`src/rtl/ad9511_spi_responder_if.sv`:
```
// rtl/ad9511_spi_responder_if.sv - 3-wire SPI pin bundle between configuration initiator and AD9511 responder
interface ad9511_spi_responder_if;
   logic spi_sclk;
   logic spi_csb;
   logic spi_sdi;
   logic spi_sdo;
   logic spi_sdo_oe;

   modport master (output spi_sclk, output spi_csb, output spi_sdi,
                   input spi_sdo, input spi_sdo_oe);
   modport slave  (input spi_sclk, input spi_csb, input spi_sdi,
                   output spi_sdo, output spi_sdo_oe);
endinterface

```
`src/rtl/ad9511_spi_responder.sv`:
```
// rtl/ad9511_spi_responder.sv - AD9511-style SPI register responder, oversampled; readback via AD9511_RSP_READBACK_EN
module ad9511_spi_responder #(
   parameter int SYNC_STAGES = 2,
   parameter int ADDR_W      = 7
) (
   input  logic                  clk,
   input  logic                  reset_n,
   ad9511_spi_responder_if.slave spi,
   input  logic [ADDR_W-1:0]     reg_rd_addr,
   output logic [7:0]            reg_rd_data,
   output logic                  update_pulse,
   output logic                  frame_done,
   output logic                  frame_error,
   output logic [15:0]           write_count
);
   localparam int DEPTH = 1 << ADDR_W;
   localparam logic [ADDR_W-1:0] XFER_ADDR = ADDR_W'(7'h5A);

   typedef enum logic [2:0] {IDLE, INSTR, WDATA, RDATA, DONE} state_t;

   logic [SYNC_STAGES-1:0] sclk_sync, csb_sync, sdi_sync;
   logic                   sclk_q, csb_q;
   logic                   sclk_s, csb_s, sdi_s;
   logic                   sclk_rise, sclk_fall, csb_rise, csb_fall;

   state_t                 state;
   logic [4:0]             bit_cnt;
   logic [1:0]             byte_cnt;
   logic                   stream;
   logic [14:0]            shift;
   logic [ADDR_W-1:0]      addr;
   logic [ADDR_W-1:0]      addr_dec;
   logic [7:0]             shadow [DEPTH];
   logic [7:0]             active [DEPTH];

   // Synchronize the pins; csb chain resets low so a frame already in progress at
   // reset release is not mistaken for a new one until csb has been seen high.
   always_ff @(posedge clk or negedge reset_n) begin
      if (!reset_n) begin
         sclk_sync <= '0;
         csb_sync  <= '0;
         sdi_sync  <= '0;
         sclk_q    <= 1'b0;
         csb_q     <= 1'b0;
      end else begin
         sclk_sync <= {sclk_sync[SYNC_STAGES-2:0], spi.spi_sclk};
         csb_sync  <= {csb_sync[SYNC_STAGES-2:0], spi.spi_csb};
         sdi_sync  <= {sdi_sync[SYNC_STAGES-2:0], spi.spi_sdi};
         sclk_q    <= sclk_sync[SYNC_STAGES-1];
         csb_q     <= csb_sync[SYNC_STAGES-1];
      end
   end

   assign sclk_s    = sclk_sync[SYNC_STAGES-1];
   assign csb_s     = csb_sync[SYNC_STAGES-1];
   assign sdi_s     = sdi_sync[SYNC_STAGES-1];
   assign sclk_rise = sclk_s & ~sclk_q;
   assign sclk_fall = ~sclk_s & sclk_q;
   assign csb_rise  = csb_s & ~csb_q;
   assign csb_fall  = ~csb_s & csb_q;
   assign addr_dec  = addr - ADDR_W'(1);

   assign reg_rd_data = active[reg_rd_addr];

`ifdef AD9511_RSP_READBACK_EN
   logic       sdo_q, sdo_oe_q;
   logic [6:0] rd_shift;
   assign spi.spi_sdo    = sdo_q;
   assign spi.spi_sdo_oe = sdo_oe_q;
`else
   assign spi.spi_sdo    = 1'b0;
   assign spi.spi_sdo_oe = 1'b0;
`endif

   // Frame FSM: instruction decode, shadow writes, 0x5A transfer and readback shifting.
   always_ff @(posedge clk or negedge reset_n) begin
      if (!reset_n) begin
         state        <= IDLE;
         bit_cnt      <= '0;
         byte_cnt     <= '0;
         stream       <= 1'b0;
         shift        <= '0;
         addr         <= '0;
         shadow       <= '{default: 8'h00};
         active       <= '{default: 8'h00};
         update_pulse <= 1'b0;
         frame_done   <= 1'b0;
         frame_error  <= 1'b0;
         write_count  <= '0;
`ifdef AD9511_RSP_READBACK_EN
         sdo_q        <= 1'b0;
         sdo_oe_q     <= 1'b0;
         rd_shift     <= '0;
`endif
      end else begin
         update_pulse <= 1'b0;
         frame_done   <= 1'b0;
         frame_error  <= 1'b0;
         if (state == IDLE) begin
            if (csb_fall) begin
               state   <= INSTR;
               bit_cnt <= '0;
            end
         end else if (csb_rise) begin
            // csb wins over a coincident SCLK edge; a mid-byte end discards the partial byte
            if (state == DONE ||
                (stream && bit_cnt == 5'd0 && (state == WDATA || state == RDATA)))
               frame_done <= 1'b1;
            else
               frame_error <= 1'b1;
            state <= IDLE;
`ifdef AD9511_RSP_READBACK_EN
            sdo_q    <= 1'b0;
            sdo_oe_q <= 1'b0;
`endif
         end else begin
            case (state)
               INSTR: begin
                  if (sclk_rise) begin
                     shift <= {shift[13:0], sdi_s};
                     if (bit_cnt == 5'd15) begin
                        addr     <= {shift[ADDR_W-2:0], sdi_s};
                        byte_cnt <= shift[13:12];
                        stream   <= &shift[13:12];
                        bit_cnt  <= '0;
                        state    <= shift[14] ? RDATA : WDATA;
                     end else begin
                        bit_cnt <= bit_cnt + 5'd1;
                     end
                  end
               end
               WDATA: begin
                  if (sclk_rise) begin
                     shift <= {shift[13:0], sdi_s};
                     if (bit_cnt == 5'd7) begin
                        bit_cnt     <= '0;
                        addr        <= addr_dec;
                        write_count <= write_count + 16'd1;
                        if (addr == XFER_ADDR) begin
                           if (sdi_s) begin
                              update_pulse <= 1'b1;
                              active       <= shadow;
                           end
                        end else begin
                           shadow[addr] <= {shift[6:0], sdi_s};
                        end
                        if (!stream) begin
                           if (byte_cnt == 2'd0)
                              state <= DONE;
                           else
                              byte_cnt <= byte_cnt - 2'd1;
                        end
                     end else begin
                        bit_cnt <= bit_cnt + 5'd1;
                     end
                  end
               end
               RDATA: begin
                  // Rises count bits sampled by the initiator; falls move data so the
                  // last bit stays driven for its full period.
                  if (sclk_rise) begin
                     bit_cnt <= bit_cnt + 5'd1;
                  end else if (sclk_fall) begin
                     if (bit_cnt == 5'd8) begin
                        addr    <= addr_dec;
                        bit_cnt <= '0;
                        if (!stream && byte_cnt == 2'd0) begin
                           state <= DONE;
`ifdef AD9511_RSP_READBACK_EN
                           sdo_q    <= 1'b0;
                           sdo_oe_q <= 1'b0;
`endif
                        end else begin
                           if (!stream)
                              byte_cnt <= byte_cnt - 2'd1;
`ifdef AD9511_RSP_READBACK_EN
                           {sdo_q, rd_shift} <= active[addr_dec];
                           sdo_oe_q          <= 1'b1;
`endif
                        end
                     end
`ifdef AD9511_RSP_READBACK_EN
                     else if (bit_cnt == 5'd0) begin
                        {sdo_q, rd_shift} <= active[addr];
                        sdo_oe_q          <= 1'b1;
                     end else begin
                        sdo_q    <= rd_shift[6];
                        rd_shift <= {rd_shift[5:0], 1'b0};
                     end
`endif
                  end
               end
               default: ;
            endcase
         end
      end
   end
endmodule

```
`src/flat_wrapper.sv`:
```
// flat-port wrapper written by rule: the top's interface ports become plain ports
module ad9511_spi_responder_flat 
#(
   parameter int SYNC_STAGES = 2,
   parameter int ADDR_W      = 7
)
  (clk, reset_n, reg_rd_addr, reg_rd_data, update_pulse, frame_done, frame_error, write_count, spi_spi_sclk, spi_spi_csb, spi_spi_sdi, spi_spi_sdo, spi_spi_sdo_oe);
  ad9511_spi_responder_if spi_i ();
  input  logic clk;
  input  logic reset_n;
  input  logic [ADDR_W-1:0] reg_rd_addr;
  output logic [7:0] reg_rd_data;
  output logic update_pulse;
  output logic frame_done;
  output logic frame_error;
  output logic [15:0] write_count;
  input wire logic [$bits(spi_i.spi_sclk)-1:0] spi_spi_sclk;
  input wire logic [$bits(spi_i.spi_csb)-1:0] spi_spi_csb;
  input wire logic [$bits(spi_i.spi_sdi)-1:0] spi_spi_sdi;
  output wire logic [$bits(spi_i.spi_sdo)-1:0] spi_spi_sdo;
  output wire logic [$bits(spi_i.spi_sdo_oe)-1:0] spi_spi_sdo_oe;
  assign spi_i.spi_sclk = spi_spi_sclk;
  assign spi_i.spi_csb = spi_spi_csb;
  assign spi_i.spi_sdi = spi_spi_sdi;
  assign spi_spi_sdo = spi_i.spi_sdo;
  assign spi_spi_sdo_oe = spi_i.spi_sdo_oe;
  ad9511_spi_responder #(.SYNC_STAGES(SYNC_STAGES), .ADDR_W(ADDR_W)) u_core (.clk(clk), .reset_n(reset_n), .spi(spi_i), .reg_rd_addr(reg_rd_addr), .reg_rd_data(reg_rd_data), .update_pulse(update_pulse), .frame_done(frame_done), .frame_error(frame_error), .write_count(write_count));
endmodule
```
`config.mk`:
```
export PLATFORM = ihp-sg13g2
export DESIGN_NAME = ad9511_spi_responder_flat
export DESIGN_NICKNAME = d
export VERILOG_FILES = /design/src/rtl/ad9511_spi_responder_if.sv /design/src/rtl/ad9511_spi_responder.sv /design/src/flat_wrapper.sv
export SDC_FILE = /design/constraint.sdc
export NUM_CORES = 2
export LEC_CHECK = 0
export BUFFER_PORTS_ARGS = -buffer_cell sg13g2_buf_2
export CORE_ASPECT_RATIO = 1.4
export CORE_MARGIN = 25
export CORE_UTILIZATION = 40
export CTS_CLUSTER_SIZE = 8
export DETAILED_ROUTE_END_ITERATION = 10
export PLACE_DENSITY = 0.58
export SETUP_SLACK_MARGIN = 0.05
export SLEW_MARGIN = 0
export SYNTH_ARGS = -nofsm -noshare
export SYNTH_HDL_FRONTEND = slang
export SYNTH_SLANG_ARGS = --single-unit
export TNS_END_PERCENT = 1
```
`constraint.sdc`:
```
create_clock -name clk -period 2.5 [get_ports clk]
set_clock_uncertainty 0.1 [all_clocks]
set_input_delay 0.25 -clock clk [delete_from_list [all_inputs] [get_ports clk]]
set_output_delay 0.25 -clock clk [all_outputs]
set_load 0.005 [all_outputs]
```
==> metrics <==
GRT Total Usage=between 8 and 9%; Total Die Area=474,000 sq um; Syn Inst Count=slightly below 6,000; area of the multi-input gates=54,100 sq um; DRC violation count after routing=0; global route overflow=0; total iterations of the first detailed-routing run=5; crit path launch=reg_rd_addr[4]; # clock sinks=2,092; Yosys reg bits=~2,100; WL/cell=about 48 microns; initial drt markers=~2,600; Num CTS Buffers=335; cell area after layout=186,000 sq um; sequential area share after synthesis=around 63%; Worst EP arrival=2390 ps; Fin. Hold Viols=0; CTS tree=done; area delta synth->final=14.5%; Via Count=50,128; Core Region=405,000 sq um; Chip Width=589 microns; Slew HR=76.0%; count of pins over their slew limit=0; Fill cells=21,332; Place WS=-525 ps; run status=finished with violations; pwr/cell area=443 nW/um^2; vias per inst=7.27; maxcap violations=0; FF/Latch Area=between 100,000 and 150,000 sq um; max-fanout violation count=0; PortBufs=38; Layout Nets=6,868; Leak Pwr=15.2 uW; min-delay src=u_core.sdi_sync[0]; synthesized area per cell=28.0 sq um; hpwl dp=245 mm; gpl congestion=0.475; Tap Count=0; Rows=199; vias in the first global route=between 50,000 and 60,000; later-pin clock latency in the skew report=430 ps; Clock Path Buffers=4; die span in y=804 microns; Setup crit end kind=primary output; RSZ-0062 raised after global routing=yes; min-delay worst type=flip-flop to flip-flop; FMAX=0.365 GHz; placed cell area=169,000 sq um; Starting Density=40.2%; post-synthesis cell area=163,000 sq um; CP Launch Type=primary input; DRT Wirelength=about 330 mm; setup ws final=-239 ps; setup TNS=-619 ps; share of layout cells above drive strength 1=12.9%; Distinct cells, synth=35; clock-pin slew on the worst setup and hold paths=around 20 ps; Top-Level Pins=41; largest net degree at the start of global routing=9; initial antenna violation count=3; Setup-failing EPs final=5; crit path time final=between 2000 and 3000 ps; CTS HTree Levels=6; RR Startpoint=u_core.bit_cnt[0]; worst-margin pin slew=603 ps; Worst EP required=between 2000 and 2500 ps; Worst Path Max Fanout=8; global-route wire length before repair=473 mm; post-route clock period utilization=110%; critical path type=primary input to primary output; Worst VDD drop=0.0112 V; Root Driver=buf_16; Synthesis Warnings=1; ANT nets after route=0; failing checks=negative setup slack
[path summary, 6_finish.rpt]
kind,cells after the start,endpoint,slack (ps)
min in group asynchronous,2,u_core.shadow[957],190
worst min-delay path,0,u_core.sdi_sync[1],90
max in group asynchronous,6,u_core.shadow[195],1250
worst max register to register,10,u_core.active[922],120
worst max-delay path,12,reg_rd_data[1],-240
worst min register to register,0,u_core.sdi_sync[1],90
[metal layers]
| layer | wire (microns) | global-route usage (%) | part of all wire, % |
|---|---|---|---|
| Metal2 | 183000 | 22.1 | 56 |
| Metal3 | 139000 | 13.4 | 42 |
| Metal4 | 6120 | 0.245 | 1.9 |
| Metal5 | 88 | 0 | 0.027 |
[synthesized netlist by cell type]
cell type	number	area, sq um
dfrbpq_1	2092	102000
nor2_1	157	1140
buf_2	126	1140
nor2_2	7	76.2
tielo	1	7.26
xnor2_1	14	203
nor4_1	8	87.1
buf_8	27	637
nor3_1	18	163
nand3_1	67	608
nor2b_2	1	12.7
or3_1	4	50.8
nand2b_1	84	762
nand2_2	3	32.7
xor2_1	3	43.5
mux4_1	224	8530
nor3_2	4	65.3
or4_1	1	14.5
mux2_1	2103	38200
and3_1	5	63.5
and4_1	6	87.1
o21ai_1	125	1130
nand2_1	92	668
nor2b_1	20	181
a21oi_1	55	499
buf_1	238	1730
nand4_1	6	65.3
or2_1	30	272
and2_1	11	99.8
nand3b_1	3	38.1
a21o_1	8	102
inv_1	22	120
a22oi_1	40	434
a221oi_1	33	479
buf_4	168	2440
[through the flow]
stage,total power (uW),utilization (%),instances,hold slack [ps]
3_5_place_dp,50400,41.7,6514,84.2
5_1_grt,84100,46.0,6897,1.16
3_3_place_gp,50400,41.7,6511,84.2
2_1_floorplan,47900,-,5807,83.6
4_1_cts,82500,46.0,6896,17.9
6_report,82500,46.0,6899,91.4
[power by group]
part	switching, uW	internal (uW)
sequential	200	45500
clock	10500	21900
combinational	3010	1290
total	13700	68700
[worst max-delay path, cell delays in order]
cell and delay [ps]:
buf_2 170, inv_2 210, buf_2 270, buf_1 210
o21ai_1 80, o21ai_1 270, buf_2 180, a221oi_1 90
buf_2 130, o21ai_1 270, buf_2 160, buf_2 80
[cell usage in the layout, fill, tap and decap left out, types with 6 or more instances in the layout]
cell / count
and4_1: 6
xnor2_1: 14
nand2_1: 90
nor2_2: 10
a21o_1: 8
dfrbpq_1: 2092
a221oi_1: 33
nor2b_1: 19
mux4_1: 224
nand3_1: 67
buf_2: 300
nor3_1: 18
mux2_1: 2101
and2_1: 11
buf_1: 781
buf_8: 95
buf_4: 81
inv_1: 21
nor4_1: 6
a22oi_1: 40
a21oi_1: 54
nor2_1: 154
nand2b_1: 84
buf_16: 387
or2_1: 30
nand4_1: 6
o21ai_1: 125
[sequential cells by signal, indices dropped and copies added, names as in the netlist]
| register | count |
|---|---|
| u_core.active | 1016 |
| u_core.addr | 7 |
| u_core.bit_cnt | 5 |
| u_core.byte_cnt | 2 |
| u_core.csb_q | 1 |
| u_core.csb_sync | 2 |
| u_core.frame_done | 1 |
| u_core.frame_error | 1 |
| u_core.sclk_q | 1 |
| u_core.sclk_sync | 2 |
| u_core.sdi_sync | 2 |
| u_core.shadow | 1016 |
| u_core.shift | 15 |
| u_core.state | 3 |
| u_core.stream | 1 |
| u_core.update_pulse | 1 |
| u_core.write_count | 16 |
[cell families after synthesis]
| family | share of synthesized area, % |
|---|---|
| mux | 28.7 |
| flops | 63.0 |
| buf+inv | 3.73 |
| simple gates | 2.76 |
| compound gates | 1.63 |
| xor+xnor | 0.152 |
| other cells | 0.00446 |
[cell type report]
cell class | instances | share of cell area (%)
antenna | 2 | 0.00585
clock buffer | 377 | 9.18
clock inverter | 1 | 0.00585
inverter | 22 | 0.0653
multi-input combinational | 3132 | 29.1
sequential | 2092 | 55.0
tie | 2 | 0.00780
timing repair buffer | 1271 | 6.62
[repair_timing]
action,in CTS,in global routing
gates cloned,0,0
setup buffers,1,0
pin swaps,9,6
setup endpoints to repair,34,43
endpoints found under the hold margin,3,1
gates resized for setup,22,1
hold buffers,3,1
Power figures use the tool's default switching activity.
